--- src/rtl/uart_tx_fifo.sv ---
// rtl/uart_tx_fifo.sv - byte FIFO draining into a UART transmitter, 8N1 by default
// Define UART_TX_PARITY_EN for 8E1 frames (even parity bit between data and stop).
module uart_tx_fifo #(
    parameter int CLK_HZ     = 1000000,
    parameter int BAUD       = 9600,
    parameter int DEPTH_LOG2 = 2
) (
    input  logic       clk,
    input  logic       rst,
    input  logic       in_en,
    input  logic [7:0] in,
    output logic       tx,
    output logic       busy,
    output logic       empty,
    output logic       full,
    output logic       overflow
);

    localparam int CLKS_PER_BIT = CLK_HZ / BAUD;
    localparam int DEPTH        = 1 << DEPTH_LOG2;
    localparam int CNT_W        = (CLKS_PER_BIT > 1) ? $clog2(CLKS_PER_BIT) : 1;
    localparam logic [CNT_W-1:0]      CNT_LAST  = CNT_W'(CLKS_PER_BIT - 1);
    localparam logic [DEPTH_LOG2:0]   COUNT_MAX = (DEPTH_LOG2 + 1)'(DEPTH);

    typedef enum logic [2:0] {
        S_IDLE,
        S_START,
        S_DATA,
        S_PARITY,
        S_STOP
    } state_t;

    state_t                  state_q, state_d;
    logic [CNT_W-1:0]        cnt_q, cnt_d;
    logic [2:0]              bit_idx_q, bit_idx_d;
    logic [7:0]              shift_q, shift_d;
    logic                    tx_q, tx_d;
    logic                    busy_q, busy_d;
    logic [DEPTH_LOG2-1:0]   wr_ptr_q, wr_ptr_d;
    logic [DEPTH_LOG2-1:0]   rd_ptr_q, rd_ptr_d;
    logic [DEPTH_LOG2:0]     count_q, count_d;
    logic                    overflow_q, overflow_d;
    logic [7:0]              mem [DEPTH];
`ifdef UART_TX_PARITY_EN
    logic                    parity_q, parity_d;
`endif

    logic empty_w, full_w, pop, push, bit_done;
    logic [7:0] head;

    assign empty_w  = (count_q == '0);
    assign full_w   = (count_q == COUNT_MAX);
    assign head     = mem[rd_ptr_q];
    assign bit_done = (cnt_q == CNT_LAST);
    // A pop in the same cycle frees a slot, so a full FIFO can still accept.
    assign pop      = (state_q == S_IDLE) && !empty_w;
    assign push     = in_en && (!full_w || pop);

    always_comb begin
        wr_ptr_d   = wr_ptr_q;
        rd_ptr_d   = rd_ptr_q;
        count_d    = count_q;
        overflow_d = overflow_q;
        if (push) wr_ptr_d = wr_ptr_q + 1'b1;
        if (pop)  rd_ptr_d = rd_ptr_q + 1'b1;
        if (push && !pop)      count_d = count_q + 1'b1;
        else if (pop && !push) count_d = count_q - 1'b1;
        if (in_en && !push) overflow_d = 1'b1;
    end

    always_comb begin
        state_d   = state_q;
        cnt_d     = cnt_q;
        bit_idx_d = bit_idx_q;
        shift_d   = shift_q;
`ifdef UART_TX_PARITY_EN
        parity_d  = parity_q;
`endif
        case (state_q)
            S_IDLE: begin
                if (!empty_w) begin
                    state_d   = S_START;
                    shift_d   = head;
                    bit_idx_d = 3'd0;
                    cnt_d     = '0;
`ifdef UART_TX_PARITY_EN
                    parity_d  = ^head;
`endif
                end
            end
            S_START: begin
                if (bit_done) begin
                    cnt_d   = '0;
                    state_d = S_DATA;
                end else begin
                    cnt_d = cnt_q + 1'b1;
                end
            end
            S_DATA: begin
                if (bit_done) begin
                    cnt_d     = '0;
                    shift_d   = shift_q >> 1;
                    bit_idx_d = bit_idx_q + 1'b1;
                    if (bit_idx_q == 3'd7) begin
`ifdef UART_TX_PARITY_EN
                        state_d = S_PARITY;
`else
                        state_d = S_STOP;
`endif
                    end
                end else begin
                    cnt_d = cnt_q + 1'b1;
                end
            end
`ifdef UART_TX_PARITY_EN
            S_PARITY: begin
                if (bit_done) begin
                    cnt_d   = '0;
                    state_d = S_STOP;
                end else begin
                    cnt_d = cnt_q + 1'b1;
                end
            end
`endif
            S_STOP: begin
                if (bit_done) begin
                    cnt_d   = '0;
                    state_d = S_IDLE;
                end else begin
                    cnt_d = cnt_q + 1'b1;
                end
            end
            default: state_d = S_IDLE;
        endcase
    end

    // Line outputs follow the current state one cycle late so tx is glitch-free.
    always_comb begin
        tx_d   = 1'b1;
        busy_d = (state_q != S_IDLE);
        case (state_q)
            S_START:  tx_d = 1'b0;
            S_DATA:   tx_d = shift_q[0];
`ifdef UART_TX_PARITY_EN
            S_PARITY: tx_d = parity_q;
`endif
            default:  tx_d = 1'b1;
        endcase
    end

    always_ff @(posedge clk) begin
        if (push) mem[wr_ptr_q] <= in;
    end

    always_ff @(posedge clk) begin
        if (rst) begin
            state_q    <= S_IDLE;
            cnt_q      <= '0;
            bit_idx_q  <= 3'd0;
            shift_q    <= 8'd0;
            tx_q       <= 1'b1;
            busy_q     <= 1'b0;
            wr_ptr_q   <= '0;
            rd_ptr_q   <= '0;
            count_q    <= '0;
            overflow_q <= 1'b0;
`ifdef UART_TX_PARITY_EN
            parity_q   <= 1'b0;
`endif
        end else begin
            state_q    <= state_d;
            cnt_q      <= cnt_d;
            bit_idx_q  <= bit_idx_d;
            shift_q    <= shift_d;
            tx_q       <= tx_d;
            busy_q     <= busy_d;
            wr_ptr_q   <= wr_ptr_d;
            rd_ptr_q   <= rd_ptr_d;
            count_q    <= count_d;
            overflow_q <= overflow_d;
`ifdef UART_TX_PARITY_EN
            parity_q   <= parity_d;
`endif
        end
    end

    assign tx       = tx_q;
    assign busy     = busy_q;
    assign empty    = empty_w;
    assign full     = full_w;
    assign overflow = overflow_q;

endmodule

--- config.mk ---
export PLATFORM = asap7
export DESIGN_NAME = uart_tx_fifo
export DESIGN_NICKNAME = d
export VERILOG_FILES = /design/src/rtl/uart_tx_fifo.sv
export SDC_FILE = /design/constraint.sdc
export NUM_CORES = 1
export LEC_CHECK = 0
export BUFFER_PORTS_ARGS = -buffer_cell BUFx2_ASAP7_75t_R
export CORE_MARGIN = 2
export CORE_UTILIZATION = 61
export CORNER = BC
export DETAILED_ROUTE_END_ITERATION = 6
export GPL_ROUTABILITY_DRIVEN = 0
export PLACE_DENSITY = 0.81
export SYNTH_ARGS = -nofsm -noshare
export SYNTH_HDL_FRONTEND = slang
export SYNTH_SLANG_ARGS = --single-unit
export TNS_END_PERCENT = 5
--- constraint.sdc ---
# times in ps, capacitances in fF
create_clock -name clk -period 250 [get_ports clk]
set_input_delay 12.5 -clock clk [delete_from_list [all_inputs] [get_ports clk]]
set_output_delay 12.5 -clock clk [all_outputs]
set_load 1 [all_outputs]
==> results.json, run 1 <==
{
  "r2r-end": "wr_ptr_q[0]$_SDFFE_PP0P_",
  "cp_data_arrival_time_ps": 255,
  "clockBufferDepth": 2,
  "final_util_pct": 68.18,
  "regArea_um2": 18.95,
  "die_w_um": 12.97,
  "syn2layout_area_growth_pct": 6.920,
  "startpoint": "state_q[2]$_SDFFE_PP0P_",
  "nNetsFinal": 421,
  "track_usage_pct": 6.313,
  "drtIter0Drc": 147,
  "syn_nets": 408,
  "setup_violations": 0,
  "portBuffers": 15,
  "total_leakage_power_nw": 31.25,
  "clock_skew_ps": 5.291,
  "netlist.area_leader.share_pct": 38.61,
  "r2r_slack_ps": 33,
  "rsz0062_at_grt": "false",
  "max_freq_mhz": 4599,
  "grt_start_max_net_pins": 33,
  "synth_top_area_cell": "DFFHQNx1",
  "peakVddDrop_v": 0.005591,
  "initial_core_util_pct": 63.77,
  "multi_input_area_um2": 24.65,
  "drt-total-wl_um": 870,
  "clock_sinks": 65,
  "finalCritPeriodShare_pct": 86.97,
  "rows": 32,
  "wl_per_cell_um": 1.816,
  "finalMaxSlewViolations": 0,
  "pwr_density_cell_mw_per_mm2": 21450,
  "worstPathMaxFanout": 25,
  "synth_common_cells": "66 x INVx1, 65 x DFFHQNx1, 36 x OA211x2, 33 x AO21x1, 29 x AND4x1",
  "synthCells": 397,
  "crit_path_end": "wr_ptr_q[0]$_SDFFE_PP0P_",
  "max_cap_viol_count": 0,
  "holdCritPathClass": "in2reg",
  "synth_seq_area_share_pct": 38.61,
  "dr_total_vias": 3538,
  "status": "complete, no violations",
  "cts_buffers": 9,
  "clk_latency_ps": 48,
  "synth-main-ff-cell": "DFFHQNx1",
  "instances_no_fill": 479,
  "ioPinCount": 16,
  "synthArstFlopShare_pct": 0,
  "ff2ff_path_depth": 5,
  "synth.most_common_cell": "INVx1",
  "fin_tns_setup_ps": 0,
  "cts_tree": "built",
  "htree_levels": 3,
  "ys_ff_latch": 65,
  "hpwlAfterDp_um": 572.7,
  "criticalPathCategory": "reg2reg",
  "postSynthAreaPerCell_um2": 0.1237,
  "end_kind": "register",
  "core-area_um2": 76.98,
  "fin_hold_ws_ps": 1.764,
  "synth_area_um2": 49.09,
  "slew_headroom_pct": 72.56,
  "fill_cells": 382,
  "clkSlewWorstSetupHoldPaths_ps": 28,
  "startpoint_type": "register",
  "grt_pass1_vias": 3130,
  "die_height_um": 12.97,
  "cts_root_buf": "BUFx2",
  "antenna_left": 0,
  "avgViaCountPerCell": 7.386,
  "grt_pass1_wl_um": 1407,
  "post-route-drc-count": 0,
  "timing.final.crit_period_ps": 217.4,
  "synth_area_leaders": "DFFHQNx1 39%, OA211x2 8.6%, AND4x1 6.0%",
  "r2r-start": "state_q[2]$_SDFFE_PP0P_",
  "dieArea_um2": 168.2,
  "first_pass_iters": 4,
  "synth_cell_type_count": 28,
  "cp.required_ps": 288,
  "hold_violations": 0,
  "diodes": 0,
  "drive_above_1_share_pct": 32.29,
  "overflow": 0,
  "tightest_slew_ps": 87.81,
  "numPlacedInstances": 450,
  "ys_warn_count": 1,
  "post_cts_resize_count": 0
}
report_power, final:
part           internal, mW  total, mW  switching, mW
Sequential            0.522      0.564         0.0419
Clock                 0.124      0.273          0.149
Combinational         0.149      0.289          0.140
metal layers:
metal	vias to the layer above	wire (um)	part of all wire, %	track usage [%]
M2	1886	336	39	14.36
M5	0	22	2.5	1.658
M7	-	0	0	0
M1	1421	-	-	-
M3	203	415	48	12.22
M4	28	95	11	2.546
M6	0	0	0	0
sequential cells by signal, indices dropped and copies added, names as in the netlist, named ones only:
name,cells
mem,32
shift_q,8
cnt_q,7
bit_idx_q,3
count_q,3
state_q,3
rd_ptr_q,2
wr_ptr_q,2
busy,1
overflow,1
tx,1
final cells by class:
cell class              instances  share of cell area (%)
flip-flops and latches         65                   36.11
repair buffers                 34                   4.889
well taps                      64                   3.556
clock inverters                 3                  0.4722
multi-input cells             234                   46.97
inverters                      66                   5.500
clock buffers                  13                   2.500
stage by stage:
| step | setup WS, ps | power (mW) | area [um^2] |
|---|---|---|---|
| 6_report | 32.58 | 1.126 | 52.49 |
| 4_1_cts | 34.56 | 1.124 | 52.49 |
| 5_1_grt | 27.94 | 1.158 | 52.49 |
| 3_3_place_gp | 35.31 | 0.8579 | 49.98 |
| 2_1_floorplan | 55.78 | 0.8364 | 49.09 |
| 3_5_place_dp | 34.23 | 0.8615 | 49.98 |
critical path, stage by stage (launching register included):
cell and delay (ps):
DFFHQNx1 64, AND3x1 40, OA31x2 30, BUFx3 30, XNOR2x2 28, AND2x2 14
cell families (layout without fill, tap and decap cells):
logic type,after synthesis,in the layout,synth area share (%)
and+or+nand+nor,118,118,22.99
AOI/OAI and AO/OA,113,113,26.31
buffers and inverters,98,116,11.17
DFF,65,65,38.61
xor gates and xnor gates,2,2,0.6534
adders and majority gates,1,1,0.2673
cells in the final DEF (no fill, tap or decap), drive strengths merged:
cell type	synthesis	routed
XOR2	1	1
NAND3	2	2
AND2	9	9
AO31	1	1
OA31	9	9
AO32	3	3
BUF	32	47
OA211	36	36
XNOR2	1	1
AOI22	1	1
NOR3	1	1
AND4	29	29
DFFHQN	65	65
INV	66	69
OAI21	1	1
AND5	4	4
MAJ	1	1
AND3	18	18
AO21	33	33
NOR2	2	2
NAND2	25	25
OA21	25	25
OR4	11	11
AOI21	4	4
OR3	16	16
OR5	1	1
what timing repair did:
action / CTS / global route
hold buffers: 13 / 0
setup buffers: 0 / 0
hold endpoints to repair: 28 / 0
worst min-delay path by stage:
| stage | startpoint | endpoint | cells after the start |
|---|---|---|---|
| final | in[1] | mem[0][1]$_DFFE_PP_ | 4 |
| after global routing | in[2] | mem[0][2]$_DFFE_PP_ | 4 |
| after CTS | in[3] | mem[0][3]$_DFFE_PP_ | 4 |
| after detailed placement | rst | cnt_q[4]$_SDFFE_PP0P_ | 2 |
| after global placement | rst | wr_ptr_q[1]$_SDFFE_PP0P_ | 2 |
| after floorplan | rst | cnt_q[3]$_SDFFE_PP0P_ | 1 |
Power figures use the tool's default switching activity.
==> inputs of run 2 (changes only) <==
--- a/config.mk
+++ b/config.mk
@@ -7,11 +7,12 @@
 export LEC_CHECK = 0
 export BUFFER_PORTS_ARGS = -buffer_cell BUFx2_ASAP7_75t_R
 export CORE_MARGIN = 2
-export CORE_UTILIZATION = 61
+export CORE_UTILIZATION = 63
 export CORNER = BC
+export CTS_BUF_LIST = BUFx8_ASAP7_75t_R
 export DETAILED_ROUTE_END_ITERATION = 6
 export GPL_ROUTABILITY_DRIVEN = 0
-export PLACE_DENSITY = 0.81
+export PLACE_DENSITY = 0.83
 export SYNTH_ARGS = -nofsm -noshare
 export SYNTH_HDL_FRONTEND = slang
 export SYNTH_SLANG_ARGS = --single-unit
==> results.json, run 2 (same netlist as run 1, synthesis figures left out) <==
{
  "pwr_density_cell_mw_per_mm2": 22660,
  "hpwlAfterDp_um": 629.2,
  "timing.final.crit_period_ps": 205.5,
  "r2r_slack_ps": 44,
  "clk_latency_ps": 40,
  "setup_violations": 0,
  "top_regs": "mem (32), shift_q (8), cnt_q (7)",
  "finalMaxSlewViolations": 0,
  "core-area_um2": 75.58,
  "die_height_um": 12.83,
  "grt_pass1_vias": 3254,
  "slew_headroom_pct": 76.34,
  "htree_levels": 3,
  "crit_path_max_incr_delay_ps": 58,
  "fill_cells": 407,
  "dr_total_vias": 3555,
  "overflow": 0,
  "diodes": 0,
  "holdCritPathClass": "in2reg",
  "syn2layout_area_growth_pct": 6.712,
  "cts_root_buf": "BUFx8",
  "fin_tns_setup_ps": 0,
  "internal_power_mw": 0.8477,
  "finalCritPeriodShare_pct": 82.20,
  "rsz0062_at_grt": "false",
  "total_leakage_power_nw": 31.55,
  "drtIter0Drc": 203,
  "design_power_total_mw": 1.187,
  "status": "complete, no violations",
  "drt-total-wl_um": 912,
  "hold_violations": 0,
  "post-place-ws_ps": 43.77,
  "pwr-share-clk_pct": 27.7,
  "final_cell_mix": "68 x INVx1, 65 x DFFHQNx1, 36 x OA211x2",
  "end_kind": "register",
  "cp.required_ps": 287,
  "startpoint_type": "register",
  "worstPathMaxFanout": 15,
  "dieArea_um2": 164.5,
  "grt_start_max_net_pins": 27,
  "initial_core_util_pct": 64.95,
  "rows": 32,
  "top_register": "mem",
  "criticalPathCategory": "reg2reg",
  "netSwitchingPower_mw": 0.3395,
  "grt_pass1_wl_um": 1494,
  "post_cts_resize_count": 0,
  "max_cap_viol_count": 0,
  "max_freq_mhz": 4866,
  "ioPinCount": 16,
  "cts_buffers": 9,
  "cp_data_arrival_time_ps": 242,
  "first_pass_iters": 4,
  "cp_cell_sequence": "OR3x1 -> OR5x2 -> OA211x2 -> OA31x2",
  "final_util_pct": 69.31,
  "clock_skew_ps": 2.392,
  "portBuffers": 15,
  "nNetsFinal": 412,
  "clock_sinks": 65,
  "p_comb_share_pct": 24.1,
  "peakVddDrop_v": 0.005994,
  "fin_ws_ps": 44.49,
  "die_w_um": 12.83,
  "tightest_slew_ps": 75.70,
  "antenna_left": 0,
  "post-route-drc-count": 0,
  "swShare_pct": 28.60,
  "clkSlewWorstSetupHoldPaths_ps": 11,
  "avgViaCountPerCell": 7.564,
  "layout_commonest_cell": "INVx1",
  "drive_above_1_share_pct": 30.30,
  "largest_reg_flops": 32,
  "track_usage_pct": 6.919,
  "cts_tree": "built",
  "wl_per_cell_um": 1.940,
  "p_seq_share_pct": 48.2,
  "crit_path_top_delay_cell": "OR5x2",
  "clockBufferDepth": 2
}
## run 2: cell count changes in the layout (fill, tap and decap cells not counted), moves of 2 or more
cell	before	now
BUFx12	2	0
BUFx2	38	18
BUFx8	0	9
INVx1	66	68
INVx2	0	2
## run 2: worst max-delay path, delay by kind of cell, from the launching register on
family | cells | cell delay, ps
flip-flops | 1 | 55
AO/OA/AOI/OAI | 2 | 50
AND/OR/NAND/NOR | 2 | 93
## run 2: layer usage
| metal | routed length [um] | part of all wire, % | track usage (%) |
|---|---|---|---|
| M7 | 0 | 0 | 0 |
| M2 | 348 | 38 | 16.12 |
| M5 | 30 | 3.3 | 2.600 |
| M4 | 89 | 9.8 | 1.643 |
| M3 | 442 | 48 | 13.28 |
| M6 | 0 | 0 | 0 |
## run 2: what timing repair did
item / 4_1_cts / 5_1_grt
setup buffers: 0 / 0
setup endpoints to repair: 0 / 0
endpoints found under the hold margin: 5 / 0
hold buffers: 3 / 0
## run 2: final timing paths
check	start	endpoint	cells after the start
min	in[4]	mem[1][4]$_DFFE_PP_	3
max reg2reg	cnt_q[0]$_SDFFE_PP0P_	shift_q[4]$_SDFFE_PP0P_	4
max	cnt_q[0]$_SDFFE_PP0P_	shift_q[4]$_SDFFE_PP0P_	4
min reg2reg	mem[2][2]$_DFFE_PP_	mem[2][2]$_DFFE_PP_	2
## run 2: stage by stage
stage               cell area [um^2]  hold slack, ps  std cells
floorplan                      49.09           7.234        397
detailed placement             50.13           26.98        451
finish                         52.39          0.8967        470
global route                   52.39          0.5192        470
CTS                            52.39         0.05336        470
global placement               50.13           26.62        451
## run 2: area by class of cell
cell class | count | area (um^2) | share of cell area [%]
Clock buffer | 9 | 1.575 | 3.006
Clock inverter | 7 | 0.4666 | 0.8906
Inverter | 66 | 2.887 | 5.511
Multi-Input combinational cell | 234 | 24.65 | 47.06
Sequential cell | 65 | 18.95 | 36.18
Tap cell | 64 | 1.866 | 3.562
Timing Repair Buffer | 25 | 1.983 | 3.785
## run 2: power groups by stage
| stage | logic [mW] | registers [mW] | clock network [mW] |
|---|---|---|---|
| after floorplan | 0.265 | 0.571 | 0 |
| after global placement | 0.278 | 0.583 | 0 |
| after detailed placement | 0.282 | 0.584 | 0 |
| after CTS | 0.285 | 0.572 | 0.331 |
| after global routing | 0.299 | 0.576 | 0.345 |
| final | 0.286 | 0.572 | 0.329 |
==> inputs of run 3 (changes only) <==
--- a/config.mk
+++ b/config.mk
@@ -7,12 +7,12 @@
 export LEC_CHECK = 0
 export BUFFER_PORTS_ARGS = -buffer_cell BUFx2_ASAP7_75t_R
 export CORE_MARGIN = 2
-export CORE_UTILIZATION = 63
+export CORE_UTILIZATION = 57
 export CORNER = BC
 export CTS_BUF_LIST = BUFx8_ASAP7_75t_R
 export DETAILED_ROUTE_END_ITERATION = 6
 export GPL_ROUTABILITY_DRIVEN = 0
-export PLACE_DENSITY = 0.83
+export PLACE_DENSITY = 0.8
 export SYNTH_ARGS = -nofsm -noshare
 export SYNTH_HDL_FRONTEND = slang
 export SYNTH_SLANG_ARGS = --single-unit
==> constraint.sdc (replaced) <==
# times in ps, capacitances in fF
create_clock -name clk -period 165 [get_ports clk]
set_input_delay 8.25 -clock clk [delete_from_list [all_inputs] [get_ports clk]]
set_output_delay 8.25 -clock clk [all_outputs]
set_load 1 [all_outputs]
==> results.json, run 3 (same netlist as run 1, synthesis figures left out) <==
{
  "status": "complete, but fails checks",
  "violations": "negative setup slack",
  "finalMaxSlewViolations": 0,
  "first_pass_iters": 4,
  "wl_m3_um": 511,
  "fin_ws_ps": -6.375,
  "grt_start_max_net_pins": 27,
  "criticalPathCategory": "reg2reg",
  "die_height_um": 13.28,
  "finalCritPeriodShare_pct": 103.9,
  "startpoint_type": "register",
  "max_cap_viol_count": 0,
  "dieArea_um2": 176.4,
  "wl_m4_um": 100,
  "cp.required_ps": 198,
  "drive_above_1_share_pct": 42.52,
  "grt_pass1_wl_um": 1581,
  "syn2layout_area_growth_pct": 21.59,
  "end_kind": "register",
  "pwr_density_cell_mw_per_mm2": 32350,
  "dr_total_vias": 3836,
  "largest_reg_flops": 32,
  "internal_power_mw": 1.348,
  "cp_cell_sequence": "BUFx6f -> BUFx3 -> MAJx2 -> OA21x2 -> AND4x1 -> OA211x2",
  "total_leakage_power_nw": 40.10,
  "grt_pass1_vias": 3463,
  "die_w_um": 13.28,
  "rsz0062_at_grt": "true",
  "cp_data_arrival_time_ps": 204,
  "htree_levels": 3,
  "hpwlAfterDp_um": 657.3,
  "peakVddDrop_v": 0.009360,
  "top_register": "mem",
  "drt-total-wl_um": 997,
  "fill_cells": 379,
  "diodes": 0,
  "slew_headroom_pct": 87.84,
  "clk_latency_ps": 42,
  "p_comb_share_pct": 26.4,
  "rows": 33,
  "wl_per_cell_um": 1.892,
  "timing.final.crit_period_ps": 171.4,
  "ioPinCount": 16,
  "track_usage_pct": 6.566,
  "r2r_slack_ps": -6,
  "p_seq_share_pct": 44.1,
  "post-route-drc-count": 0,
  "layout_commonest_cell": "INVx1",
  "clockBufferDepth": 2,
  "final_util_pct": 72.98,
  "cts_buffers": 9,
  "initial_core_util_pct": 60.02,
  "antenna_left": 0,
  "crit_path_max_incr_delay_ps": 45,
  "core-area_um2": 81.79,
  "pwr-share-clk_pct": 29.5,
  "nNetsFinal": 467,
  "drtIter0Drc": 138,
  "design_power_total_mw": 1.931,
  "final_cell_mix": "63 x INVx1, 62 x DFFHQNx1, 36 x OA211x2",
  "setup_violations": 24,
  "clkSlewWorstSetupHoldPaths_ps": 15,
  "swShare_pct": 30.16,
  "netSwitchingPower_mw": 0.5824,
  "top_regs": "mem (32), shift_q (8), cnt_q (7)",
  "max_freq_mhz": 5835,
  "portBuffers": 15,
  "drt-m2-wl_um": 366,
  "stdcell_area_um2": 59.69,
  "place_area_um2": 54.16,
  "clock_skew_ps": 4.094,
  "holdCritPathClass": "in2reg",
  "clock_sinks": 65,
  "tightest_slew_ps": 38.91,
  "fin_tns_setup_ps": -65.71,
  "cts_tree": "built",
  "worstPathMaxFanout": 4,
  "avgViaCountPerCell": 7.279,
  "overflow": 0,
  "hold_violations": 0,
  "cts_root_buf": "BUFx8",
  "crit_path_top_delay_cell": "DFFHQNx2"
}
==> run 3: cell count changes in the layout (fill, tap and decap cells not counted), moves of 4 or more <==
cell / delta
BUFx2: +8
OR3x2: +4
INVx1: -5
BUFx3: +28
BUFx6f: +16
==> run 3: path summary, 6_finish.rpt <==
check                               start                       end  depth (start not counted)
hold reg to reg       mem[2][2]$_DFFE_PP_       mem[2][2]$_DFFE_PP_                          2
setup / recovery  state_q[2]$_SDFFE_PP0P_     cnt_q[5]$_SDFFE_PP0P_                          6
hold / removal                        rst  wr_ptr_q[1]$_SDFFE_PP0P_                          4
setup reg to reg  state_q[2]$_SDFFE_PP0P_     cnt_q[5]$_SDFFE_PP0P_                          6
==> run 3: power groups by stage <==
| stage | clock network, mW | logic, mW | registers, mW |
|---|---|---|---|
| after floorplan | 0 | 0.403 | 0.866 |
| after global placement | 0 | 0.470 | 0.870 |
| after detailed placement | 0 | 0.475 | 0.873 |
| after CTS | 0.569 | 0.488 | 0.852 |
| after global routing | 0.592 | 0.531 | 0.858 |
| final | 0.570 | 0.509 | 0.852 |
==> run 3: layout make-up <==
class,instances,area (um^2),share of cell area [%]
inverter,66,2.945,4.934
sequential,65,19.00,31.83
multi-input combinational,236,25.60,42.89
timing repair buffer,78,7.465,12.51
clock buffer,9,1.575,2.638
tap,66,1.925,3.224
clock inverter,7,1.181,1.979
==> run 3: stage by stage <==
step | hold WS (ps) | cells | setup slack [ps]
floorplan | 2.984 | 397 | -23.06
global placement | 22.00 | 493 | -15.10
detailed placement | 22.51 | 493 | -16.83
CTS | 0.4492 | 522 | -11.11
global route | 1.012 | 527 | -9.114
finish | 0.3522 | 527 | -6.375
==> run 3: timing repair <==
| action | 4_1_cts | 5_1_grt |
|---|---|---|
| setup endpoints to repair | 54 | 59 |
| resized for setup | 5 | 29 |
| hold endpoints to repair | 28 | 0 |
| hold buffers | 11 | 0 |
| setup buffers | 1 | 3 |
| gates cloned | 1 | 2 |
| pin swaps | 12 | 21 |
==> run 3: routing by layer <==
| layer | share of wire [%] | track usage (%) |
|---|---|---|
| M2 | 37 | 14.71 |
| M3 | 51 | 13.57 |
| M4 | 10 | 2.039 |
| M5 | 1.8 | 1.407 |
| M6 | 0 | 0 |
| M7 | 0 | 0 |
==> run 3: worst max-delay path, delay by kind of cell (launching register included) <==
kind / cells / cell delay, ps
DFF: 1 / 45
buffers and inverters: 2 / 29
and+or+nand+nor: 1 / 25
adders and majority gates: 1 / 21
AOI/OAI and AO/OA: 2 / 42
